This design was run with modified .lib files in place of the original ASAP7 PDK's. Gate delays, capacitances and power were changed (see the excerpt below), so these are not the results of the original ASAP7. The PDK's .lef, .gds and wire RC files are unchanged.

**src/rtl/uart_loader_pkg.sv**
```systemverilog
// ------------------------------------------------------------------
// uart_loader_pkg: opcodes and FSM state types for the UART loader
// Rev 1.0
// ------------------------------------------------------------------
`default_nettype none

package uart_loader_pkg;

  localparam logic [7:0] LOADER_CMD_SET_ADDR = 8'h01;
  localparam logic [7:0] LOADER_CMD_WRITE    = 8'h02;
  localparam logic [7:0] LOADER_CMD_RUN      = 8'h03;
  localparam logic [7:0] LOADER_CMD_HALT     = 8'h04;

  typedef enum logic [1:0] {
    RX_IDLE  = 2'd0,
    RX_START = 2'd1,
    RX_DATA  = 2'd2,
    RX_STOP  = 2'd3
  } rx_state_t;

  typedef enum logic [1:0] {
    PS_CMD     = 2'd0,
    PS_PAYLOAD = 2'd1,
    PS_EXEC    = 2'd2
  } parse_state_t;

  function automatic logic has_payload(input logic [7:0] op);
    return (op == LOADER_CMD_SET_ADDR) || (op == LOADER_CMD_WRITE);
  endfunction

endpackage

`default_nettype wire

```
**src/rtl/uart_loader_if.sv**
```systemverilog
// ------------------------------------------------------------------
// uart_loader_if: internal-RAM loader write port
// Rev 1.0
// ------------------------------------------------------------------
`default_nettype none

interface uart_loader_if;
  logic        loader_we;
  logic [31:0] loader_addr;
  logic [31:0] loader_data;

  modport master (output loader_we, output loader_addr, output loader_data);
  modport slave  (input  loader_we, input  loader_addr, input  loader_data);
endinterface

`default_nettype wire

```
**src/rtl/uart_receive.sv**
```systemverilog
// ------------------------------------------------------------------
// uart_receive: 2-flop synchronizer + 8N1 deserializer, mid-bit sampling
// Rev 1.0
// ------------------------------------------------------------------
`default_nettype none

module uart_receive
  import uart_loader_pkg::*;
#(
  parameter int BAUD_DIVIDE = 434
) (
  input  logic       clk,
  input  logic       reset,
  input  logic       rx,
  output logic       byte_valid,
  output logic [7:0] rx_byte,
  output logic       frame_error_pulse
);

  localparam int CNT_W = $clog2(BAUD_DIVIDE);
  localparam logic [CNT_W-1:0] HALF_BIT = CNT_W'(BAUD_DIVIDE / 2 - 1);
  localparam logic [CNT_W-1:0] FULL_BIT = CNT_W'(BAUD_DIVIDE - 1);

  logic [1:0]       sync;
  logic             rx_s;
  rx_state_t        state, state_n;
  logic [CNT_W-1:0] cnt, cnt_n;
  logic [2:0]       bit_idx, bit_idx_n;
  logic [7:0]       shreg, shreg_n;
  logic             valid_n, ferr_n;

  assign rx_s    = sync[1];
  assign rx_byte = shreg;

  always_ff @(posedge clk or posedge reset) begin
    if (reset) begin
      sync              <= 2'b11;
      state             <= RX_IDLE;
      cnt               <= '0;
      bit_idx           <= '0;
      shreg             <= '0;
      byte_valid        <= 1'b0;
      frame_error_pulse <= 1'b0;
    end else begin
      sync              <= {sync[0], rx};
      state             <= state_n;
      cnt               <= cnt_n;
      bit_idx           <= bit_idx_n;
      shreg             <= shreg_n;
      byte_valid        <= valid_n;
      frame_error_pulse <= ferr_n;
    end
  end

  // The half-bit start delay makes every later expiry land mid-bit.
  always_comb begin
    state_n   = state;
    cnt_n     = cnt;
    bit_idx_n = bit_idx;
    shreg_n   = shreg;
    valid_n   = 1'b0;
    ferr_n    = 1'b0;
    case (state)
      RX_IDLE: begin
        if (!rx_s) begin
          state_n = RX_START;
          cnt_n   = HALF_BIT;
        end
      end
      RX_START: begin
        if (cnt == '0) begin
          if (rx_s) begin
            state_n = RX_IDLE;
          end else begin
            state_n   = RX_DATA;
            cnt_n     = FULL_BIT;
            bit_idx_n = '0;
          end
        end else begin
          cnt_n = cnt - CNT_W'(1);
        end
      end
      RX_DATA: begin
        if (cnt == '0) begin
          shreg_n = {rx_s, shreg[7:1]};
          cnt_n   = FULL_BIT;
          if (bit_idx == 3'd7) begin
            state_n = RX_STOP;
          end else begin
            bit_idx_n = bit_idx + 3'd1;
          end
        end else begin
          cnt_n = cnt - CNT_W'(1);
        end
      end
      RX_STOP: begin
        if (cnt == '0) begin
          valid_n = rx_s;
          ferr_n  = !rx_s;
          state_n = RX_IDLE;
        end else begin
          cnt_n = cnt - CNT_W'(1);
        end
      end
      default: state_n = RX_IDLE;
    endcase
  end

endmodule

`default_nettype wire

```
**src/rtl/uart_loader.sv**
```systemverilog
// ------------------------------------------------------------------
// uart_loader: UART command stream -> RAM loader writes and core reset
// Optional feature macro: UART_LOADER_TIMEOUT_EN. Rev 1.0
// ------------------------------------------------------------------
`default_nettype none

module uart_loader
  import uart_loader_pkg::*;
#(
  parameter int BAUD_DIVIDE    = 434,
  parameter int TIMEOUT_CYCLES = 5000000
) (
  input  logic           clk,
  input  logic           reset,
  input  logic           uart_rx,
  uart_loader_if.master  loader,
  output logic           core_reset,
  output logic           frame_error
);

  logic         rx_valid;
  logic [7:0]   rx_byte;
  logic         rx_ferr;

  parse_state_t state, state_n;
  logic [7:0]   opcode, opcode_n;
  logic [1:0]   byte_cnt, byte_cnt_n;
  logic [31:0]  payload, payload_n;
  logic         we_r, we_n;
  logic [31:0]  addr_r, addr_n;
  logic [31:0]  data_r, data_n;
  logic         core_r, core_n;
  logic         ferr_r;
  logic         timeout;

  uart_receive #(
    .BAUD_DIVIDE(BAUD_DIVIDE)
  ) u_rx (
    .clk               (clk),
    .reset             (reset),
    .rx                (uart_rx),
    .byte_valid        (rx_valid),
    .rx_byte           (rx_byte),
    .frame_error_pulse (rx_ferr)
  );

`ifdef UART_LOADER_TIMEOUT_EN
  localparam int TMO_W = $clog2(TIMEOUT_CYCLES + 1);
  logic [TMO_W-1:0] idle_cnt;

  always_ff @(posedge clk or posedge reset) begin
    if (reset) begin
      idle_cnt <= '0;
    end else if (rx_valid || (state != PS_PAYLOAD)) begin
      idle_cnt <= '0;
    end else if (!timeout) begin
      idle_cnt <= idle_cnt + TMO_W'(1);
    end
  end

  assign timeout = (idle_cnt == TMO_W'(TIMEOUT_CYCLES));
`else
  assign timeout = 1'b0;
`endif

  assign loader.loader_we   = we_r;
  assign loader.loader_addr = addr_r;
  assign loader.loader_data = data_r;
  assign core_reset         = core_r;
  assign frame_error        = ferr_r;

  always_ff @(posedge clk or posedge reset) begin
    if (reset) begin
      state    <= PS_CMD;
      opcode   <= '0;
      byte_cnt <= '0;
      payload  <= '0;
      we_r     <= 1'b0;
      addr_r   <= '0;
      data_r   <= '0;
      core_r   <= 1'b1;
      ferr_r   <= 1'b0;
    end else begin
      state    <= state_n;
      opcode   <= opcode_n;
      byte_cnt <= byte_cnt_n;
      payload  <= payload_n;
      we_r     <= we_n;
      addr_r   <= addr_n;
      data_r   <= data_n;
      core_r   <= core_n;
      ferr_r   <= ferr_r | rx_ferr;
    end
  end

  // Effects land on the edge that consumes the final byte; EXEC only
  // performs the post-write address increment, so the strobe sees the old address.
  always_comb begin
    state_n    = state;
    opcode_n   = opcode;
    byte_cnt_n = byte_cnt;
    payload_n  = payload;
    we_n       = 1'b0;
    addr_n     = addr_r;
    data_n     = data_r;
    core_n     = core_r;
    case (state)
      PS_CMD: begin
        if (rx_valid) begin
          opcode_n = rx_byte;
          if (has_payload(rx_byte)) begin
            state_n    = PS_PAYLOAD;
            byte_cnt_n = '0;
          end else if (rx_byte == LOADER_CMD_RUN) begin
            core_n  = 1'b0;
            state_n = PS_EXEC;
          end else if (rx_byte == LOADER_CMD_HALT) begin
            core_n  = 1'b1;
            state_n = PS_EXEC;
          end
        end
      end
      PS_PAYLOAD: begin
        if (rx_valid) begin
          payload_n  = {rx_byte, payload[31:8]};
          byte_cnt_n = byte_cnt + 2'd1;
          if (byte_cnt == 2'd3) begin
            state_n = PS_EXEC;
            if (opcode == LOADER_CMD_WRITE) begin
              we_n   = 1'b1;
              data_n = payload_n;
            end else begin
              addr_n = payload_n;
            end
          end
        end else if (timeout) begin
          state_n = PS_CMD;
        end
      end
      PS_EXEC: begin
        state_n = PS_CMD;
        if (opcode == LOADER_CMD_WRITE) begin
          addr_n = addr_r + 32'd4;
        end
      end
      default: state_n = PS_CMD;
    endcase
  end

endmodule

`default_nettype wire

```
**src/flat_wrapper.sv**
```systemverilog
// flat-port wrapper written by rule: the top's interface ports become plain ports
module uart_loader_flat import uart_loader_pkg::*;
#(
  parameter int BAUD_DIVIDE    = 434,
  parameter int TIMEOUT_CYCLES = 5000000
)
  (clk, reset, uart_rx, core_reset, frame_error, loader_loader_we, loader_loader_addr, loader_loader_data);
  uart_loader_if loader_i ();
  input  logic clk;
  input  logic reset;
  input  logic uart_rx;
  output logic core_reset;
  output logic frame_error;
  output wire logic [$bits(loader_i.loader_we)-1:0] loader_loader_we;
  output wire logic [$bits(loader_i.loader_addr)-1:0] loader_loader_addr;
  output wire logic [$bits(loader_i.loader_data)-1:0] loader_loader_data;
  assign loader_loader_we = loader_i.loader_we;
  assign loader_loader_addr = loader_i.loader_addr;
  assign loader_loader_data = loader_i.loader_data;
  uart_loader #(.BAUD_DIVIDE(BAUD_DIVIDE), .TIMEOUT_CYCLES(TIMEOUT_CYCLES)) u_core (.clk(clk), .reset(reset), .uart_rx(uart_rx), .loader(loader_i), .core_reset(core_reset), .frame_error(frame_error));
endmodule
```
**config.mk**
```make
export PLATFORM = asap7
export DESIGN_NAME = uart_loader_flat
export DESIGN_NICKNAME = d
export VERILOG_FILES = /design/src/rtl/uart_loader_pkg.sv /design/src/rtl/uart_loader_if.sv /design/src/rtl/uart_receive.sv /design/src/rtl/uart_loader.sv /design/src/flat_wrapper.sv
export SDC_FILE = /design/constraint.sdc
export NUM_CORES = 1
export LEC_CHECK = 0
export BC_NLDM_LIB_FILES = /design/modified/asap7sc7p5t_AO_RVT_FF_nldm_211120.lib /design/modified/asap7sc7p5t_INVBUF_RVT_FF_nldm_220122.lib /design/modified/asap7sc7p5t_OA_RVT_FF_nldm_211120.lib /design/modified/asap7sc7p5t_SIMPLE_RVT_FF_nldm_211120.lib /design/modified/asap7sc7p5t_SEQ_RVT_FF_nldm_220123.lib
export BUFFER_PORTS_ARGS = -buffer_cell BUFx2_ASAP7_75t_R
export CAP_MARGIN = 40
export CORE_MARGIN = 1.2
export CORE_UTILIZATION = 55
export CORNER = BC
export DETAILED_ROUTE_END_ITERATION = 16
export HOLD_SLACK_MARGIN = 12.0
export PLACE_DENSITY = 0.86
export SLEW_MARGIN = 40
export SYNTH_ARGS = -nofsm -noshare
export SYNTH_HDL_FRONTEND = slang
export SYNTH_SLANG_ARGS = --single-unit
```
**constraint.sdc**
```tcl
# times in ps, capacitances in fF
create_clock -name clk -period 790 [get_ports clk]
set_clock_uncertainty 20 [all_clocks]
set_input_delay 79 -clock clk [delete_from_list [all_inputs] [get_ports clk]]
set_output_delay 79 -clock clk [all_outputs]
set_load 2 [all_outputs]
```
**asap7_excerpts/config.mk**
```make
# Excerpt of asap7/config.mk
# The design's config.mk overrides what is set with ?=.
export DONT_USE_CELLS          = *x1p*_ASAP7* *xp*_ASAP7*
export DONT_USE_CELLS          += SDF* ICG*
export PLACE_DENSITY ?= 0.60
export MIN_ROUTING_LAYER       ?= M2
export MIN_CLK_ROUTING_LAYER   ?= M4
export MAX_ROUTING_LAYER       ?= M7
```
**asap7_excerpts/tech.lef**
```lef
# Excerpt of asap7/lef/asap7_tech_1x_201209.lef
LAYER M1
  TYPE ROUTING ;
  DIRECTION VERTICAL ;
  PITCH 0.036 ;
  WIDTH 0.018 ;
END M1
LAYER M2
  TYPE ROUTING ;
  DIRECTION HORIZONTAL ;
  WIDTH 0.018 ;
  PITCH 0.045 0.036 ;
END M2
LAYER M3
  TYPE ROUTING ;
  DIRECTION VERTICAL ;
  PITCH 0.036 ;
  WIDTH 0.018 ;
END M3
LAYER M4
  TYPE ROUTING ;
  DIRECTION HORIZONTAL ;
  PITCH 0.048 ;
  WIDTH 0.024 ;
END M4
LAYER M5
  TYPE ROUTING ;
  DIRECTION VERTICAL ;
  PITCH 0.048 ;
  WIDTH 0.024 ;
END M5
LAYER M6
  TYPE ROUTING ;
  DIRECTION HORIZONTAL ;
  PITCH 0.064 ;
  WIDTH 0.032 ;
END M6
LAYER M7
  TYPE ROUTING ;
  DIRECTION VERTICAL ;
  PITCH 0.064 ;
  WIDTH 0.032 ;
  TYPE ROUTING ;
  DIRECTION VERTICAL ;
END M7
# Excerpt of asap7/lef/asap7sc7p5t_28_R_1x_220121a.lef
SITE asap7sc7p5t
  CLASS CORE ;
  SIZE 0.054 BY 0.270 ;
END asap7sc7p5t
```
**asap7_excerpts/setRC.tcl**
```tcl
# Excerpt of asap7/setRC.tcl
# Resistance in kohm and capacitance in fF, per um of wire. Final timing uses extracted values instead.
set_layer_rc -layer M2 -resistance 4.62311E-02 -capacitance 1.84542E-01
set_layer_rc -layer M3 -resistance 3.63251E-02 -capacitance 1.53955E-01
set_layer_rc -layer M4 -resistance 2.03083E-02 -capacitance 1.89434E-01
set_layer_rc -layer M5 -resistance 1.93005E-02 -capacitance 1.71593E-01
set_layer_rc -layer M6 -resistance 1.18619E-02 -capacitance 1.76146E-01
set_layer_rc -layer M7 -resistance 1.25311E-02 -capacitance 1.47030E-01
set_wire_rc -signal -resistance 3.23151E-02 -capacitance 1.73323E-01
set_wire_rc -clock -resistance 5.13971E-02 -capacitance 1.44549E-01
```
**asap7_excerpts/modified/cells.lib**
```liberty
/* modified .lib (not the original values) */
/* An excerpt, not the whole library; the values are the modified ones that the flow read. It holds,
   for a selection of cell families, the type with the most total area after synthesis (run 1). Some
   cells of the worst setup path after synthesis (run 1) are included. Delay tables are given for
   some arcs of that path, cut to the rows and columns near its slews and loads. Of an arc's
   conditions, only those that set its delay on the path are kept. Further tables are examples, with
   their first few index points only. Units and nominal conditions, the same in each file, are given
   once. Other cells, attributes and tables are omitted. */
/* /design/modified/asap7sc7p5t_AO_RVT_FF_nldm_211120.lib (modified) */
library (asap7sc7p5t_AO_RVT_FF_nldm_211120) {
  delay_model : table_lookup;
  capacitive_load_unit (1,ff);
  leakage_power_unit : "1pW";
  time_unit : "1ps";
  voltage_unit : "1V";
  input_threshold_pct_fall : 50;
  input_threshold_pct_rise : 50;
  nom_voltage : 0.77;
  output_threshold_pct_fall : 50;
  output_threshold_pct_rise : 50;
  slew_lower_threshold_pct_fall : 10;
  slew_lower_threshold_pct_rise : 10;
  slew_upper_threshold_pct_fall : 90;
  slew_upper_threshold_pct_rise : 90;
  lu_table_template (delay_template_7x7_x1) {
    variable_1 : input_net_transition;
    variable_2 : total_output_net_capacitance;
  }
  cell (AO22x2_ASAP7_75t_R) {
    area : 0.1458;
    pin (Y) {
      direction : output;
      function : "(A1 * A2) + (B1 * B2)";
      max_capacitance : 92.16;
      timing () {
        related_pin : "A2";
        timing_sense : positive_unate;
        timing_type : combinational;
        when : "(A1 * !B1 * !B2)";
        cell_rise (delay_template_7x7_x1) {
          index_1 ("20, 40, 80");
          index_2 ("1.44, 2.88");
          values ( \
            "20.7675, 23.2265", \
            "25.0776, 27.6116", \
            "30.8754, 33.4994" \
          );
        }
      }
    }
    pin (A1) {
      direction : input;
      capacitance : 0.595612;
      rise_capacitance : 0.595612;
      fall_capacitance : 0.595241;
    }
    pin (A2) {
      direction : input;
      capacitance : 0.647341;
      rise_capacitance : 0.639606;
      fall_capacitance : 0.647341;
    }
    pin (B1) {
      direction : input;
      capacitance : 0.633756;
      rise_capacitance : 0.633756;
      fall_capacitance : 0.62591;
    }
    pin (B2) {
      direction : input;
      capacitance : 0.674717;
      rise_capacitance : 0.674717;
      fall_capacitance : 0.674679;
    }
  }
  cell (AOI21x1_ASAP7_75t_R) {
    area : 0.11664;
    leakage_power () {
      value : 109.07;
    }
    pin (Y) {
      direction : output;
      function : "(!A1 * !B) + (!A2 * !B)";
      max_capacitance : 23.04;
    }
    pin (A1) {
      direction : input;
      capacitance : 1.28938;
      rise_capacitance : 1.27221;
      fall_capacitance : 1.28938;
    }
    pin (A2) {
      direction : input;
      capacitance : 1.13336;
      rise_capacitance : 1.13239;
      fall_capacitance : 1.13336;
    }
    pin (B) {
      direction : input;
      capacitance : 1.29128;
      rise_capacitance : 1.29128;
      fall_capacitance : 1.2887;
    }
  }
}
/* /design/modified/asap7sc7p5t_INVBUF_RVT_FF_nldm_220122.lib (modified) */
library (asap7sc7p5t_INVBUF_RVT_FF_nldm_211120) {
  lu_table_template (delay_template_7x7_x1) {
    variable_1 : input_net_transition;
    variable_2 : total_output_net_capacitance;
  }
  cell (BUFx2_ASAP7_75t_R) {
    area : 0.0729;
    leakage_power () {
      value : 131.338;
    }
    pin (Y) {
      direction : output;
      function : "A";
      max_capacitance : 92.16;
    }
    pin (A) {
      direction : input;
      capacitance : 0.657828;
      rise_capacitance : 0.657828;
      fall_capacitance : 0.657445;
    }
  }
  cell (BUFx6f_ASAP7_75t_R) {
    area : 0.1458;
    pin (Y) {
      direction : output;
      function : "A";
      max_capacitance : 184.32;
      timing () {
        related_pin : "A";
        timing_sense : positive_unate;
        timing_type : combinational;
        cell_fall (delay_template_7x7_x1) {
          index_1 ("20, 40");
          index_2 ("5.76, 11.52");
          values ( \
            "23.1484, 26.6176", \
            "28.9152, 32.5453" \
          );
        }
      }
    }
    pin (A) {
      direction : input;
      capacitance : 1.5198;
      rise_capacitance : 1.5198;
      fall_capacitance : 1.51577;
    }
  }
  cell (INVx1_ASAP7_75t_R) {
    area : 0.04374;
    leakage_power () {
      value : 42.7272;
    }
    pin (Y) {
      direction : output;
      function : "!A";
      max_capacitance : 46.08;
      timing () {
        related_pin : "A";
        timing_sense : negative_unate;
        timing_type : combinational;
        cell_rise (delay_template_7x7_x1) {
          index_1 ("5, 10, 20");
          index_2 ("0.72, 1.44");
          values ( \
            "5.35398, 7.38976", \
            "6.87759, 9.12331", \
            "9.03379, 12.0168" \
          );
        }
      }
    }
    pin (A) {
      direction : input;
      capacitance : 0.847808;
      rise_capacitance : 0.847761;
      fall_capacitance : 0.847808;
    }
  }
}
/* /design/modified/asap7sc7p5t_OA_RVT_FF_nldm_211120.lib (modified) */
library (asap7sc7p5t_OA_RVT_FF_nldm_211120) {
  lu_table_template (delay_template_7x7_x1) {
    variable_1 : input_net_transition;
    variable_2 : total_output_net_capacitance;
  }
  power_lut_template (power_template_7x7_x1) {
    variable_1 : input_transition_time;
    variable_2 : total_output_net_capacitance;
  }
  cell (OA21x2_ASAP7_75t_R) {
    area : 0.10206;
    leakage_power () {
      value : 260.465;
    }
    pin (Y) {
      direction : output;
      function : "(A1 * B) + (A2 * B)";
      max_capacitance : 92.16;
      internal_power () {
        related_pin : "B";
        when : "(!A1 * A2)";
        rise_power (power_template_7x7_x1) {
          index_1 ("5, 10, 20");
          index_2 ("1.44, 2.88");
          values ( \
            "0.139293, 0.145739", \
            "0.135508, 0.141526", \
            "0.132457, 0.136764" \
          );
        }
      }
    }
    pin (A1) {
      direction : input;
      capacitance : 0.803864;
      rise_capacitance : 0.793156;
      fall_capacitance : 0.803864;
    }
    pin (A2) {
      direction : input;
      capacitance : 0.843037;
      rise_capacitance : 0.843037;
      fall_capacitance : 0.842947;
    }
    pin (B) {
      direction : input;
      capacitance : 0.827217;
      rise_capacitance : 0.827217;
      fall_capacitance : 0.818028;
    }
  }
  cell (OAI22x1_ASAP7_75t_R) {
    area : 0.1458;
    pin (Y) {
      direction : output;
      function : "(!A1 * !A2) + (!B1 * !B2)";
      max_capacitance : 46.08;
      timing () {
        related_pin : "B1";
        timing_sense : negative_unate;
        timing_type : combinational;
        when : "(A1 * A2 * !B2)";
        cell_rise (delay_template_7x7_x1) {
          index_1 ("20, 40, 80");
          index_2 ("0.72, 1.44");
          values ( \
            "17.9345, 20.9733", \
            "22.3294, 25.9789", \
            "28.8695, 33.3863" \
          );
        }
      }
    }
    pin (A1) {
      direction : input;
      capacitance : 1.55693;
      rise_capacitance : 1.53568;
      fall_capacitance : 1.55693;
    }
    pin (A2) {
      direction : input;
      capacitance : 1.73575;
      rise_capacitance : 1.73575;
      fall_capacitance : 1.7345;
    }
    pin (B1) {
      direction : input;
      capacitance : 1.43571;
      rise_capacitance : 1.43391;
      fall_capacitance : 1.43571;
    }
    pin (B2) {
      direction : input;
      capacitance : 1.62404;
      rise_capacitance : 1.62404;
      fall_capacitance : 1.60265;
    }
  }
}
/* /design/modified/asap7sc7p5t_SIMPLE_RVT_FF_nldm_211120.lib (modified) */
library (asap7sc7p5t_SIMPLE_RVT_FF_nldm_250407) {
  lu_table_template (delay_template_7x7) {
    variable_1 : input_net_transition;
    variable_2 : total_output_net_capacitance;
  }
  power_lut_template (power_template_7x7) {
    variable_1 : input_transition_time;
    variable_2 : total_output_net_capacitance;
  }
  cell (AND2x2_ASAP7_75t_R) {
    area : 0.08748;
    cell_leakage_power : 165.415;
    leakage_power () {
      value : 165.415;
    }
    pin (Y) {
      direction : output;
      function : "(A * B)";
      max_capacitance : 92.16;
      timing () {
        related_pin : "A";
        timing_sense : positive_unate;
        timing_type : combinational;
        cell_rise (delay_template_7x7) {
          index_1 ("5, 10");
          index_2 ("1.44, 2.88, 5.76");
          values ( \
            "17.0054, 19.9172, 24.9401", \
            "18.1404, 21.0495, 26.0658" \
          );
        }
      }
    }
    pin (A) {
      direction : input;
      capacitance : 0.599459;
      rise_capacitance : 0.599459;
      fall_capacitance : 0.58749;
    }
    pin (B) {
      direction : input;
      capacitance : 0.611632;
      rise_capacitance : 0.610707;
      fall_capacitance : 0.611632;
    }
  }
  cell (NAND2x1_ASAP7_75t_R) {
    area : 0.08748;
    cell_leakage_power : 73.0228;
    leakage_power () {
      value : 73.0228;
    }
    pin (Y) {
      direction : output;
      function : "(!A) + (!B)";
      max_capacitance : 46.08;
      timing () {
        related_pin : "A";
        timing_sense : negative_unate;
        timing_type : combinational;
        cell_rise (delay_template_7x7) {
          index_1 ("5, 10, 20");
          index_2 ("0.72, 1.44");
          values ( \
            "10.3916, 13.0746", \
            "12.5879, 15.287", \
            "16.4744, 19.6858" \
          );
        }
      }
      internal_power () {
        related_pin : "B";
        rise_power (power_template_7x7) {
          index_1 ("5, 10, 20");
          index_2 ("0.72, 1.44");
          values ( \
            "0.274532, 0.300152", \
            "0.250389, 0.272617", \
            "0.241854, 0.255152" \
          );
        }
      }
    }
    pin (A) {
      direction : input;
      capacitance : 1.11135;
      rise_capacitance : 1.11135;
      fall_capacitance : 1.07667;
    }
    pin (B) {
      direction : input;
      capacitance : 1.11297;
      rise_capacitance : 1.11131;
      fall_capacitance : 1.11297;
    }
  }
  cell (NOR2x1_ASAP7_75t_R) {
    area : 0.08748;
    cell_leakage_power : 91.7458;
    leakage_power () {
      value : 91.7458;
    }
    pin (Y) {
      direction : output;
      function : "(!A * !B)";
      max_capacitance : 46.08;
      timing () {
        related_pin : "A";
        timing_sense : negative_unate;
        timing_type : combinational;
        cell_rise (delay_template_7x7) {
          index_1 ("5, 10, 20");
          index_2 ("0.72, 1.44, 2.88");
          values ( \
            "6.72714, 8.60009, 12.2633", \
            "7.93548, 9.86821, 13.5498", \
            "9.49221, 11.7966, 15.8874" \
          );
        }
      }
    }
    pin (A) {
      direction : input;
      capacitance : 1.56879;
      rise_capacitance : 1.51596;
      fall_capacitance : 1.56879;
    }
    pin (B) {
      direction : input;
      capacitance : 1.59003;
      rise_capacitance : 1.59003;
      fall_capacitance : 1.58721;
    }
  }
  cell (OR3x1_ASAP7_75t_R) {
    area : 0.08748;
    cell_leakage_power : 99.7452;
    leakage_power () {
      value : 99.7452;
    }
    pin (Y) {
      direction : output;
      function : "(A) + (B) + (C)";
      max_capacitance : 46.08;
    }
    pin (A) {
      direction : input;
      capacitance : 0.705991;
      rise_capacitance : 0.705991;
      fall_capacitance : 0.704664;
    }
    pin (B) {
      direction : input;
      capacitance : 0.662242;
      rise_capacitance : 0.649577;
      fall_capacitance : 0.662242;
    }
    pin (C) {
      direction : input;
      capacitance : 0.697969;
      rise_capacitance : 0.683816;
      fall_capacitance : 0.697969;
    }
  }
  cell (OR3x2_ASAP7_75t_R) {
    area : 0.10206;
    pin (Y) {
      direction : output;
      function : "(A) + (B) + (C)";
      max_capacitance : 92.16;
      timing () {
        related_pin : "A";
        timing_sense : positive_unate;
        timing_type : combinational;
        cell_fall (delay_template_7x7) {
          index_1 ("40, 80");
          index_2 ("2.88, 5.76");
          values ( \
            "49.3444, 55.9756", \
            "60.5956, 67.444" \
          );
        }
      }
    }
    pin (A) {
      direction : input;
      capacitance : 0.706937;
      rise_capacitance : 0.706937;
      fall_capacitance : 0.705819;
    }
    pin (B) {
      direction : input;
      capacitance : 0.662185;
      rise_capacitance : 0.649395;
      fall_capacitance : 0.662185;
    }
    pin (C) {
      direction : input;
      capacitance : 0.694881;
      rise_capacitance : 0.680797;
      fall_capacitance : 0.694881;
    }
  }
  cell (OR4x2_ASAP7_75t_R) {
    area : 0.11664;
    pin (Y) {
      direction : output;
      function : "(A) + (B) + (C) + (D)";
      max_capacitance : 92.16;
      timing () {
        related_pin : "D";
        timing_sense : positive_unate;
        timing_type : combinational;
        cell_fall (delay_template_7x7) {
          index_1 ("10, 20, 40");
          index_2 ("1.44, 2.88");
          values ( \
            "45.3761, 49.9649", \
            "47.4292, 52.0157", \
            "51.1175, 55.7021" \
          );
        }
      }
    }
    pin (A) {
      direction : input;
      capacitance : 0.709509;
      rise_capacitance : 0.709509;
      fall_capacitance : 0.708269;
    }
    pin (B) {
      direction : input;
      capacitance : 0.663088;
      rise_capacitance : 0.650455;
      fall_capacitance : 0.663088;
    }
    pin (C) {
      direction : input;
      capacitance : 0.660618;
      rise_capacitance : 0.647446;
      fall_capacitance : 0.660618;
    }
    pin (D) {
      direction : input;
      capacitance : 0.680092;
      rise_capacitance : 0.665294;
      fall_capacitance : 0.680092;
    }
  }
  cell (TIEHIx1_ASAP7_75t_R) {
    area : 0.04374;
    cell_leakage_power : 1.62591;
    leakage_power () {
      value : 1.62591;
    }
    pin (H) {
      direction : output;
      function : "1";
    }
  }
  cell (XNOR2x2_ASAP7_75t_R) {
    area : 0.16038;
    cell_leakage_power : 194.5;
    leakage_power () {
      value : 194.5;
    }
    pin (Y) {
      direction : output;
      function : "(A * B) + (!A * !B)";
      max_capacitance : 92.16;
      timing () {
        related_pin : "A";
        timing_sense : non_unate;
        timing_type : combinational;
        cell_rise (delay_template_7x7) {
          index_1 ("5, 10, 20");
          index_2 ("1.44, 2.88");
          values ( \
            "31.9324, 35.4242", \
            "33.7117, 37.2118", \
            "36.8259, 40.3215" \
          );
        }
      }
    }
    pin (A) {
      direction : input;
      capacitance : 1.24458;
      rise_capacitance : 1.2372;
      fall_capacitance : 1.24458;
    }
    pin (B) {
      direction : input;
      capacitance : 1.16649;
      rise_capacitance : 1.16649;
      fall_capacitance : 1.05595;
    }
  }
}
/* /design/modified/asap7sc7p5t_SEQ_RVT_FF_nldm_220123.lib (modified) */
library (asap7sc7p5t_SEQ_RVT_FF_nldm_220123) {
  lu_table_template (delay_template_7x7) {
    variable_1 : input_net_transition;
    variable_2 : total_output_net_capacitance;
  }
  power_lut_template (passive_power_template_7x1) {
    variable_1 : input_transition_time;
  }
  cell (DFFASRHQNx1_ASAP7_75t_R) {
    area : 0.37908;
    leakage_power () {
      value : 245.966;
    }
    pin (QN) {
      direction : output;
      function : "IQN";
      max_capacitance : 46.08;
      timing () {
        related_pin : "CLK";
        timing_sense : non_unate;
        timing_type : rising_edge;
        cell_fall (delay_template_7x7) {
          index_1 ("5, 10");
          index_2 ("2.88, 5.76, 11.52");
          values ( \
            "72.9403, 87.9682, 112.204", \
            "75.3394, 90.3628, 114.598" \
          );
        }
      }
    }
    pin (CLK) {
      direction : input;
      capacitance : 0.518247;
      rise_capacitance : 0.518247;
      fall_capacitance : 0.518047;
      internal_power () {
        when : "(!D * !RESETN * !SETN * !QN)";
        rise_power (passive_power_template_7x1) {
          index_1 ("5, 10");
          values ( \
            "0.257565, 0.253838" \
          );
        }
      }
    }
    pin (D) {
      direction : input;
      capacitance : 0.642132;
      rise_capacitance : 0.642132;
      fall_capacitance : 0.639126;
    }
    pin (RESETN) {
      direction : input;
      capacitance : 0.826996;
      rise_capacitance : 0.826996;
      fall_capacitance : 0.824312;
    }
    pin (SETN) {
      direction : input;
      capacitance : 1.19939;
      rise_capacitance : 1.19697;
      fall_capacitance : 1.19939;
    }
    ff (IQN,IQNN) {
      clear : "!SETN";
      clocked_on : "CLK";
      next_state : "!D";
      preset : "!RESETN";
    }
  }
}
```
(results with the modified .lib)
Yosys cells after proc, flatten, opt, wreduce, memory -nomap -nowiden
Index checks and enable logic that the tools add are counted.
{"block": "totals", "reg_bits": 137, "inputBits": 3, "out_inout_bits": 67, "word_cells": 114}
{"block": "op_classes", "n_addsub": 4, "eq_ne": 28, "mux": 44, "n_bitwise": 2, "n_reduce_logical": 20}
{"operator": "$mux W32", "n": 4}
{"operator": "$pmux W32 S2", "n": 1}
{"operator": "$mux W9", "n": 5}
{"operator": "$pmux W9 S4", "n": 1}
{"operator": "$add A32 B3 Y32 const B", "n": 1}
{"operator": "$mux W2", "n": 15}
{"operator": "$eq A8 B2 Y1 const B", "n": 3}
{"operator": "$ne A2 B2 Y1 const B", "n": 11}
{"operator": "$reduce_and A4 Y1", "n": 4}
{"operator": "$reduce_and A5 Y1", "n": 3}
{"operator": "$mux W3", "n": 4}
{"operator": "$mux W1", "n": 10}
{"operator": "$logic_not A9 Y1", "n": 1}
{"operator": "$sub A9 B1 Y9 const B", "n": 1}
{"operator": "$eq A2 B2 Y1 const B", "n": 4}
{"operator": "$eq A8 B1 Y1 const B", "n": 1}
{"operator": "$eq A8 B3 Y1 const B", "n": 1}
{"operator": "$pmux W2 S2", "n": 2}
{"operator": "$pmux W2 S4", "n": 1}
{"operator": "$reduce_bool A2 Y1", "n": 4}
{"operator": "$ne A2 B1 Y1 const B", "n": 3}
{"operator": "$pmux W3 S2", "n": 1}
{"operator": "$reduce_and A2 Y1", "n": 3}
{"operator": "$eq A2 B1 Y1 const B", "n": 2}
{"operator": "11 further kinds", "n": 12}

Depth between registers and ports, before layout
Gate-level depths: netlist (run 1).
{"block": "logic_depth", "ltp_word": 6, "ltp_mapped": 8, "mapped_depth_nobuf": 5}

Cells and area by module
From an unflattened synthesis (run 1), not the netlist that was laid out.
{"block": "hier_totals", "hier_cells": 700, "hier_area_um2": 100.952}
{"mod": "uart_loader", "n_inst": 1, "cells_each": 556, "area_per_inst_um2": 79.840, "seq_area_each_um2": 39.045}
{"mod": "uart_receive", "n_inst": 1, "cells_each": 144, "area_per_inst_um2": 21.112, "seq_area_each_um2": 9.856}

Worst setup path before layout (run 1)
Ideal clock, no wire load.
{"block": "synth_timing", "path_type": "reg-to-reg", "start": "reg u_core.addr_r[2], in the netlist u_core.loader.loader_addr[2]", "end": "reg u_core.addr_r[15], in the netlist u_core.loader.loader_addr[15]", "t_arrival_ps": 318.4, "required_time_ps": 747.1, "setup_slack_ps": 428.7, "stages_incl_launch_ff": 7, "synth_period_minus_slack_ps": 361.3, "path_cell_list": "DFFASRHQNx1 OR3x2 OR3x4 BUFx6f OR4x2 OAI22x1 AO22x2"}
{"block": "synth_via", "elab_chain_cells": 3}
{"element": "start, declared", "line_no": "uart_loader.sv:30", "source": "logic [31:0] addr_r, addr_n;"}
{"element": "start signal, assigned", "line_no": "uart_loader.sv:89", "source": "addr_r <= addr_n;"}
{"element": "$add A32 B3 Y32", "line_no": "uart_loader.sv:143", "source": "addr_n = addr_r + 32'd4;"}
{"element": "$mux W32", "line_no": "uart_loader.sv:142", "source": "if (opcode == LOADER_CMD_WRITE) begin"}
{"element": "$pmux W32 S2", "line_no": "uart_loader.sv:107", "source": "case (state)"}
No other way between the ends. The select of a mux whose other input is x is not followed.
A chain may end at the register's enable or synchronous reset.

Worst setup path in the final report (run 1)
{"block": "layout_timing", "start": "reg u_core.state[1]", "end": "reg u_core.addr_r[17], in the netlist u_core.loader.loader_addr[17]"}
{"block": "layout_via", "elab_chain_cells": 3, "word_cells_on_any_way": 9, "classes_between": "6 x eq/ne; 1 x mux; 2 x reduce/logical"}
{"element": "start, declared", "line_no": "uart_loader.sv:25", "source": "parse_state_t state, state_n;"}
{"element": "start signal, assigned", "line_no": "uart_loader.sv:84", "source": "state <= state_n;"}
{"element": "$eq A2 B2 Y1 / $eq A2 B1 Y1 (equally long branches)", "line_no": "uart_loader.sv:107"}
{"element": "$ne A2 B1 Y1 (no source line) (tied with other cells)"}
{"element": "$reduce_and A5 Y1 (no source line)"}
Parallel ways exist; a longest one is shown, timed or not.

Cells and area after synthesis (run 1), for the excerpt's cell types
{"lib_cell": "DFFASRHQNx1", "n": 129, "total_area_um2": 48.901}
{"lib_cell": "OA21x2", "n": 60, "total_area_um2": 6.124}
{"lib_cell": "NAND2x1", "n": 60, "total_area_um2": 5.249}
{"lib_cell": "INVx1", "n": 95, "total_area_um2": 4.155}
{"lib_cell": "BUFx2", "n": 51, "total_area_um2": 3.718}
{"lib_cell": "AOI21x1", "n": 31, "total_area_um2": 3.616}
{"lib_cell": "OR3x1", "n": 32, "total_area_um2": 2.799}
{"lib_cell": "AND2x2", "n": 30, "total_area_um2": 2.624}
{"lib_cell": "OAI22x1", "n": 16, "total_area_um2": 2.333}
{"lib_cell": "NOR2x1", "n": 14, "total_area_um2": 1.225}
{"lib_cell": "OR4x2", "n": 3, "total_area_um2": 0.350}
{"lib_cell": "AO22x2", "n": 2, "total_area_um2": 0.292}
{"lib_cell": "XNOR2x2", "n": 1, "total_area_um2": 0.160}
{"lib_cell": "BUFx6f", "n": 1, "total_area_um2": 0.146}
{"lib_cell": "OR3x2", "n": 1, "total_area_um2": 0.102}
{"lib_cell": "TIEHIx1", "n": 1, "total_area_um2": 0.044}
{"lib_cell": "other types (18)", "n": 171, "total_area_um2": 19.129}
{"lib_cell": "all cells", "n": 698, "total_area_um2": 100.966}

Worst setup path after synthesis (run 1), arc by arc
Ideal clock, no wire load.
{"block": "synth_launch", "path_type": "reg-to-reg", "launch_clk_at_ps": 0.0}
{"lib_cell": "DFFASRHQNx1", "pins": "CLK to QN", "edge_in_out": "rise to fall", "in_slew_ps": 0.0, "load_cap_fF": 5.26, "cell_delay_ps": 82.9}
{"lib_cell": "OR3x2", "pins": "A to Y", "edge_in_out": "fall to fall", "in_slew_ps": 59.4, "load_cap_fF": 5.46, "cell_delay_ps": 60.8}
{"lib_cell": "OR3x4", "pins": "B to Y", "edge_in_out": "fall to fall", "in_slew_ps": 29.9, "load_cap_fF": 6.60, "cell_delay_ps": 60.8}
{"lib_cell": "BUFx6f", "pins": "A to Y", "edge_in_out": "fall to fall", "in_slew_ps": 27.5, "load_cap_fF": 7.69, "cell_delay_ps": 26.5}
{"lib_cell": "OR4x2", "pins": "D to Y", "edge_in_out": "fall to fall", "in_slew_ps": 13.5, "load_cap_fF": 1.97, "cell_delay_ps": 47.8}
{"lib_cell": "OAI22x1", "pins": "B1 to Y", "edge_in_out": "fall to rise", "in_slew_ps": 20.1, "load_cap_fF": 0.64, "cell_delay_ps": 17.6}
{"lib_cell": "AO22x2", "pins": "A2 to Y", "edge_in_out": "rise to rise", "in_slew_ps": 31.5, "load_cap_fF": 0.64, "cell_delay_ps": 21.9}
{"block": "synth_path_end", "t_arrival_ps": 318.4, "required_time_ps": 747.1, "setup_slack_ps": 428.7}

(results with the modified .lib)
==> impl_results.md, run 1 <==
- Outcome: finished clean
- Switching share of power: 0.311
- Final WL: 2.07 mm
- Largest net degree at the start of global routing: 56
- Vias in the first global route: 6,377
- FMAX: 1880 MHz
- TritonRoute pass-1 iters: 4
- Flop pwr share: 0.246
- Critical path class: reg -> reg
- Mapped Area: slightly above 100 um^2
- Share of layout cells above drive strength 1: 0.253
- Power density cells: 3610 mW/mm^2
- Worst min-delay path endpoint: u_core.u_rx.sync[0]
- Via count: 7,346
- CP arrival: approximately 570 ps
- # DRC: 0
- Dominant cell type by area after synthesis: DFFASRHQNx1
- Die width: 15.9 um
- WP data required: 831 ps
- Tot GR Track Use: 0.101
- Layout area overhead: 16.8%
- Reg2Reg Setup Slack: roughly 260 ps
- HP Class: in -> reg
- Crit path time final: 531 ps
- Placed cell area: about 110 um^2
- GRT Residual Overflow: 0
- Final Hold Violating Endpoints: 0
- Switching power: 0.132 mW
- Port Buf Inserts: 69
- Fillers: 889
- #FFs+latches synth: 129
- Max Slew Vio Count: 0
- FFs w/ async S/R, synth: 1.00
- Clk slew on worst S/H paths: 16 ps
- Clock Power Share: 0.720
- Crit-path max FO: 31
- CTS sink count: 129
- DP HPWL: 1.43 mm
- Cell count after synthesis: 698
- CTS root buf: BUFx4
- Num ports: 70
- CTS tree: built
- P_int: 0.294 mW
- Synth top area cells: DFFASRHQNx1, OA21x2, NAND2x1
- Max Cap Viol: 0
- Hold wc startpoint: uart_rx
- First-pass GRT wire length: 3.25 mm
- Reg2Reg Capture Point: u_core.loader.loader_addr[17]
- Syn. warnings: 1
- Nets: just under 900
- ANT cells: 0
- Adder-Cell Fraction of Synth Area: 0
- Final setup margin: 259 ps
- CORE AREA: 179 um^2
- Cell variety after synth: 34
- Max H-tree Level: 4
- Avg WL per Cell: 2.10 um
- Ys flop type: DFFASRHQNx1
- Comb power frac: 0.034
- CTS max path bufs: 2
- XOR/XNOR Fraction of Synth Area: 0.00318
- Setup TNS: 0 ps
- Post-CTS Setup Bufs: 0
- Synth cell count leaders: DFFASRHQNx1, INVx1, NAND2x1, OA21x2, BUFx2
- Worst r2r src: u_core.state[1]
- Top cell type's share of synthesized area: 0.484
- Dpl ws: about 280 ps
- Max VDD drop: 0.00154 V
- Crit end category: flip-flop
- Layout Cells excl Fill: 986
- Relative slew slack: 0.415
- Post-synthesis compound-gate area fraction: 0.240
- Initial Util: 0.565
- Crit start category: flip-flop
- Count of final setup violators: 0
- Vias per inst: between 7 and 8
- Final Cell Area: 118 um^2
- Clock Latency Late Sink: 86 ps
- First DRT Iteration DRCs: 260
- Pleak: 93.4 nW
- Post-cts resize count: 0
- Worst Tran Pin Value: approximately 190 ps
- Register area share after synthesis: 0.484
- Row Count: 49
- Reg2Reg Depth: 6
- Cell with the most instances after synthesis: DFFASRHQNx1
- Die ar.: approximately 250 um^2
- Syn avg cell area: 0.145 um^2
- Placer Congestion: 0.578
- Die H: 15.9 um
- RSZ-0062 raised after global routing: no
- Main combinational cell family by area after synthesis: compound AO/OA/AOI/OAI gates
- Simple-gate portion of the synthesized area: 0.191
- Inserted Clock Buffers: 17
- Post-route ant nets: 0
- Hold path depth: 4
- Placed Instances: ~950
- Tcrit/Tclk final: 0.672
==> registers in the layout, summed over array words and instances, names as in the netlist <==
register,cells
u_core.state,2
u_core.loader.loader_we,1
u_core.u_rx.frame_error_pulse,1
u_core.u_rx.state,2
u_core.opcode,8
u_core.u_rx.rx_byte,8
u_core.core_reset,1
u_core.loader.loader_addr,32
u_core.byte_cnt,2
u_core.u_rx.sync,2
u_core.u_rx.byte_valid,1
u_core.u_rx.cnt,9
u_core.u_rx.bit_idx,3
u_core.frame_error,1
u_core.payload,24
u_core.loader.loader_data,32
==> logic make-up (layout without fill, tap and decap cells) <==
| family | Yosys count | in the layout |
|---|---|---|
| compound gates | 209 | 209 |
| simple gates | 208 | 208 |
| buf+inv | 149 | 211 |
| flops | 129 | 129 |
| xor+xnor | 2 | 2 |
| other cells | 1 | 129 |
==> worst max-delay path by stage <==
stage | startpoint | to | slack (ps) | cells after the start
after floorplan | reset | u_core.core_reset | 291 | 1
after global placement | u_core.state[1] | u_core.loader.loader_addr[29] | 239 | 6
after detailed placement | u_core.state[1] | u_core.loader.loader_addr[17] | 276 | 6
after CTS | u_core.state[1] | u_core.loader.loader_addr[17] | 272 | 6
after global routing | u_core.state[1] | u_core.loader.loader_addr[17] | 250 | 6
final | u_core.state[1] | u_core.loader.loader_addr[17] | 259 | 6
==> cells in the final DEF (no fill, tap or decap), types with 2 or more instances in the layout <==
master	synthesis	routed
DFFASRHQNx1	129	129
TIEHIx1	1	129
INVx1	95	94
BUFx2	51	75
OA21x2	60	60
NAND2x1	60	59
OR3x1	32	32
AOI21x1	31	31
AND2x2	30	30
AO32x1	27	27
AO22x1	24	24
AO21x1	20	20
OR4x1	20	20
AND3x1	18	17
OAI22x1	16	16
BUFx10	0	16
OR5x1	15	15
NOR2x1	14	14
OAI21x1	13	13
AOI22x1	7	7
AND4x1	6	6
BUFx12	0	6
AND5x1	5	5
OA211x2	4	4
INVx3	0	4
INVx5	0	4
BUFx3	1	4
OR2x2	3	3
AOI211x1	3	3
OR4x2	3	3
AO221x1	2	2
AO22x2	2	2
INVx6	0	2
BUFx16f	0	2
==> power groups by stage <==
stage	logic [mW]	registers, mW	clock network (mW)
final	0.0146	0.105	0.307
after global routing	0.0157	0.105	0.317
after CTS	0.0142	0.105	0.307
after detailed placement	0.0136	0.108	0
after global placement	0.0120	0.108	0
after floorplan	0.0105	0.108	0
==> metrics by stage <==
stage	hold slack, ps	total power, mW	utilization
after CTS	12.7	0.426	0.657
after global routing	12.6	0.437	0.660
after global placement	27.8	0.120	0.622
final	15.6	0.426	0.660
after detailed placement	28.7	0.121	0.626
after floorplan	27.6	0.118	-
==> timing repair <==
action,CTS,global route
hold buffers,5,0
endpoints found under the hold margin,23,0
endpoints found under the setup margin,0,0
==> area by class of cell <==
class,instances,area (um^2),share of cell area
clock inverter,10,0.948,0.00804
multi-input combinational,419,43.9,0.373
tap,98,2.86,0.0242
clock buffer,22,4.37,0.0371
inverter,96,4.24,0.0360
sequential,129,48.9,0.415
timing repair buffer,83,7.00,0.0594
tie,129,5.64,0.0479
==> worst max-delay path, stage by stage, from the launching register on <==
cell and delay (ps):
DFFASRHQNx1 133, INVx2 70, AND2x2 90, NAND2x1 35, BUFx3 47, NAND2x2 64, AOI22x1 25
==> routing by layer <==
metal / vias up / global-route usage / wire length, um
M1: 2673 / - / -
M2: 4077 / 0.223 / 679
M3: 539 / 0.212 / 1110
M4: 57 / 0.0336 / 235
M5: 0 / 0.0223 / 40
M6: 0 / 0 / 0
M7: - / 0 / 0
(Power assumes the default switching activity.)
==> inputs of run 2 (changes only) <==
Clock period 790 ps to 553 ps, I/O delays scaled along.
(results with the modified .lib)
==> run 2 against run 1 <==
Clock power grew 27%. Cell count grew 0.61%. Worst hold slack gained 5.1 ps. Critical path depth is the same.
==> impl_results.md, run 2 (synthesis results as in run 1) <==
- Hold-fix buffers at CTS: 10
- Avg WL per Cell: 2.09 um
- RSZ-0062 raised after global routing: no
- Comb power frac: 0.038
- Outcome: finished clean
- M3 usage: 0.212
- Fillers: roughly 900
- Share of layout cells above drive strength 1: 0.258
- Row Count: 49
- Final setup margin: 105 ps
- Flop pwr share: 0.266
- Switching share of power: 0.351
- Clk slew on worst S/H paths: about 17 ps
- Max Slew Vio Count: 0
- DRT M2 WL: roughly 660 um
- Vias per inst: 7.51
- Post-route ant nets: 0
- Placed Instances: 950
- Port Buf Inserts: 69
- Post-cts resize count: 0
- CTS root buf: BUFx4
- Via count: 7,450
- Final Cell Area: 118 um^2
- M3 WL post-DR: 1.09 mm
- Num ports: 70
- Max VDD drop: 0.00235 V
- Initial Util: 0.565
- Max H-tree Level: 4
- DP HPWL: 1.46 mm
- Worst Tran Pin Value: between 150 and 200 ps
- M4 usage: 0.0234
- Layout Cells excl Fill: 992
- First-pass GRT wire length: ~3.3 mm
- Setup TNS: 0 ps
- HP Class: in -> async
- Crit-path max FO: 33
- Switching power: 0.197 mW
- P_int: 0.365 mW
- TritonRoute pass-1 iters: 4
- Crit path time final: between 400 and 500 ps
- Placed cell area: 112 um^2
- Pleak: 92.4 nW
- Critical path class: reg -> reg
- CTS tree: built
- CTS sink count: 129
- GRT Residual Overflow: 0
- Final WL: 2.08 mm
- CTS max path bufs: 2
- Largest net degree at the start of global routing: 52
- GRT busiest layer: M2
- Crit end category: flip-flop
- CP arrival: 490 ps
- First DRT Iteration DRCs: 288
- Count of final setup violators: 0
- ANT cells: 0
- # DRC: 0
- Inserted Clock Buffers: 17
- Die H: 15.9 um
- Max Cap Viol: 0
- Post-CTS Setup Bufs: 0
- Tcrit/Tclk final: 0.810
- Relative slew slack: 0.452
- GR Layer Usage M2: 0.233
- Hold Slack: between 20 and 25 ps
- Die ar.: 254 um^2
- Layout area overhead: 16.6%
- Dpl ws: ~120 ps
- Placer Congestion: 0.584
- Tot GR Track Use: 0.101
- WP data required: 595 ps
- Power density cells: 4780 mW/mm^2
- Crit start category: flip-flop
- Most frequent cells in the layout: DFFASRHQNx1, TIEHIx1, INVx1, BUFx2, OA21x2
- Clock Power Share: 0.695
- Clock Latency Late Sink: 88 ps
- CORE AREA: 179 um^2
- Final Hold Violating Endpoints: 0
- Routed wl M4: 286 um
- Vias in the first global route: about 6,600
- Die width: 15.9 um
- Nets: between 800 and 900
- FMAX: 2230 MHz
==> run 2: metrics by stage <==
stage	utilization	power [mW]
6_report	0.659	0.562
5_1_grt	0.659	0.575
4_1_cts	0.659	0.563
3_5_place_dp	0.627	0.174
3_3_place_gp	0.624	0.171
2_1_floorplan	-	0.169
==> run 2: power by group through the flow <==
stage | clock network, mW | registers [mW] | logic (mW)
final | 0.391 | 0.150 | 0.0216
after global routing | 0.403 | 0.150 | 0.0231
after CTS | 0.392 | 0.150 | 0.0212
after detailed placement | 0 | 0.154 | 0.0194
after global placement | 0 | 0.154 | 0.0172
after floorplan | 0 | 0.154 | 0.0150
==> run 2: final timing paths <==
| check | start | endpoint | slack (ps) | cells after the start |
|---|---|---|---|---|
| max in group asynchronous | reset | u_core.loader.loader_addr[6] | 396 | 8 |
| min | reset | u_core.loader.loader_data[30] | 21 | 7 |
| max reg2reg | u_core.state[1] | u_core.loader.loader_addr[19] | 105 | 6 |
| min reg2reg | u_core.u_rx.sync[0] | u_core.u_rx.sync[1] | 29 | 1 |
| max | u_core.state[1] | u_core.loader.loader_addr[19] | 105 | 6 |
| min in group clk | uart_rx | u_core.u_rx.sync[0] | 22 | 6 |
==> run 2: final cells by class <==
cell class                      count  area, um^2  share of cell area
Inverter                           96        4.24              0.0360
Timing Repair Buffer               89        7.22              0.0613
Clock buffer                       17        3.37              0.0286
Tie cell                          129        5.64              0.0479
Clock inverter                     15        1.55              0.0131
Tap cell                           98        2.86              0.0243
Sequential cell                   129        48.9               0.415
Multi-Input combinational cell    419        43.9               0.373
==> run 2: critical path, cell delays in order, from the launching register on <==
cell,delay (ps)
DFFASRHQNx1,63
BUFx3,36
INVx2,42
OR5x1,63
OR2x2,67
NAND2x2,93
AO22x1,31
==> run 2: layer usage <==
layer / vias to the layer above / share of wire
M7: - / 0
M6: 0 / 0
M5: 0 / 0.022
M4: 55 / 0.14
M3: 653 / 0.52
M2: 4057 / 0.32
M1: 2685 / -
==> inputs of run 3 (changes only) <==
Settings changed: CORE_UTILIZATION 55 to 54, PLACE_DENSITY 0.86 to 0.88.
Clock period 553 ps to 389 ps, I/O delays scaled along.
(results with the modified .lib)
==> run 3 against run 2 <==
Global-route usage up 0.26 points. Clock-buffer cell count unchanged. Worst hold slack worse by 3.6 ps. Power up 45%. Critical path type unchanged.
==> impl_results.md, run 3 (synthesis results as in run 1) <==
- Layout area overhead: 20.2%
- Most frequent cells in the layout: DFFASRHQNx1, TIEHIx1, INVx1, BUFx2
- Total power: 0.816 mW
- Tot GR Track Use: 0.104
- Final Hold Violating Endpoints: 0
- Clock Latency Late Sink: 88 ps
- Relative slew slack: 0.615
- CTS max path bufs: 2
- Crit end category: flip-flop
- CTS sink count: approximately 130
- Critical path class: reg -> reg
- Share of layout cells above drive strength 1: 0.288
- Nets: 923
- Crit-path max cell delay: 81 ps
- Vias per inst: 7.48
- TritonRoute pass-1 iters: 4
- Row Count: 50
- Comb power frac: 0.037
- Max Cap Viol: 0
- Largest net degree at the start of global routing: 46
- Crit path time final: 360 ps
- Die H: 16.1 um
- Hold Slack: about 17 ps
- DP HPWL: 1.56 mm
- Tcrit/Tclk final: 0.925
- Inserted Clock Buffers: 17
- Max Slew Vio Count: 0
- Worst Tran Pin Value: between 100 and 150 ps
- Reg2Reg Setup Slack: 29 ps
- Max VDD drop: ~0.0036 V
- Crit start category: flip-flop
- Switching power: 0.296 mW
- Power density cells: 6730 mW/mm^2
- Cells along the critical path: OR3x2 > OR3x4 > OR5x1 > OAI22x1 > AO22x1
- Max H-tree Level: 4
- Crit-path max FO: 18
- Critical-path top delay cell: DFFASRHQNx1
- Port Buf Inserts: 69
- Initial Util: 0.550
- Post-cts resize count: 0
- Placed Instances: 990
- Clk slew on worst S/H paths: 18 ps
- First DRT Iteration DRCs: 242
- Core Util, Final: 0.660
- P_int: 0.520 mW
- Fillers: just over 900
- Count of final setup violators: 0
- Final WL: between 2 and 2.5 mm
- CTS root buf: BUFx4
- FMAX: 2780 MHz
- Post-route ant nets: 0
- Die width: 16.1 um
- Switching share of power: 0.363
- Setup TNS: 0 ps
- Die ar.: around 260 um^2
- CTS tree: built
- First-pass GRT wire length: 3.50 mm
- CORE AREA: 184 um^2
- Layout Cells excl Fill: between 1,000 and 1,500
- Pleak: 101 nW
- Placer Congestion: 0.604
- Outcome: finished clean
- CP arrival: about 400 ps
- HP Class: in -> async
- WP data required: 432 ps
- Flop pwr share: 0.261
- # DRC: 0
- Via count: 7,729
- Num ports: 70
- Avg WL per Cell: 2.13 um
- ANT cells: 0
- RSZ-0062 raised after global routing: no
- Vias in the first global route: roughly 6,700
- GRT Residual Overflow: 0
- Clock Power Share: 0.702
[run 3: cell types whose count changed in the layout (fill, tap and decap cells not counted), sizes merged]
| cell | previous run | this run |
|---|---|---|
| CKINVDC | 1 | 2 |
| BUF | 106 | 145 |
| INV | 110 | 109 |
[run 3: layout make-up]
| class | count | area (um^2) | share of cell area |
|---|---|---|---|
| clock buffers | 17 | 3.37 | 0.0278 |
| clock inverters | 15 | 1.90 | 0.0156 |
| inverters | 96 | 4.24 | 0.0350 |
| multi-input cells | 419 | 43.9 | 0.362 |
| flip-flops and latches | 129 | 48.9 | 0.403 |
| well taps | 100 | 2.92 | 0.0240 |
| tie cells | 129 | 5.64 | 0.0465 |
| repair buffers | 128 | 10.5 | 0.0865 |
[run 3: per-stage QoR]
step           setup slack (ps)  area [um^2]
2_1_floorplan              27.7          107
3_3_place_gp               44.0          115
3_5_place_dp               40.3          115
4_1_cts                    35.6          121
5_1_grt                    26.2          121
6_report                   29.3          121
[run 3: routing by layer]
metal	vias to the layer above	part of all wire	global-route usage	wire (um)
M7	-	0	0	0
M6	0	0	0	0
M5	0	0.022	0.0254	48
M4	71	0.13	0.0263	293
M3	696	0.52	0.214	1140
M2	4199	0.33	0.241	720
M1	2763	-	-	-
[run 3: final timing paths]
check,endpoint,depth (start not counted),startpoint
min reg2reg,u_core.u_rx.sync[1],1,u_core.u_rx.sync[0]
max in group asynchronous,u_core.u_rx.sync[0],8,reset
max reg2reg,u_core.loader.loader_addr[19],5,u_core.loader.loader_addr[3]
min in group clk,u_core.u_rx.sync[0],7,uart_rx
min,u_core.loader.loader_data[21],7,reset
max,u_core.loader.loader_addr[19],5,u_core.loader.loader_addr[3]
[run 3: power by group through the flow]
stage / logic, mW / clock network [mW] / registers, mW
after CTS: 0.0294 / 0.576 / 0.213
final: 0.0302 / 0.573 / 0.213
after floorplan: 0.0213 / 0 / 0.219
after detailed placement: 0.0265 / 0 / 0.219
after global routing: 0.0324 / 0.592 / 0.212
after global placement: 0.0248 / 0 / 0.219
[run 3: critical path: cells and delay by family, from the launching register on]
family | cells | cell delay, ps
AOI/OAI and AO/OA | 2 | 39
DFF | 1 | 81
and+or+nand+nor | 3 | 189
[run 3: what timing repair did]
item / CTS / global route
hold buffers: 11 / 0
hold endpoints to repair: 130 / 0
setup buffers: 0 / 0
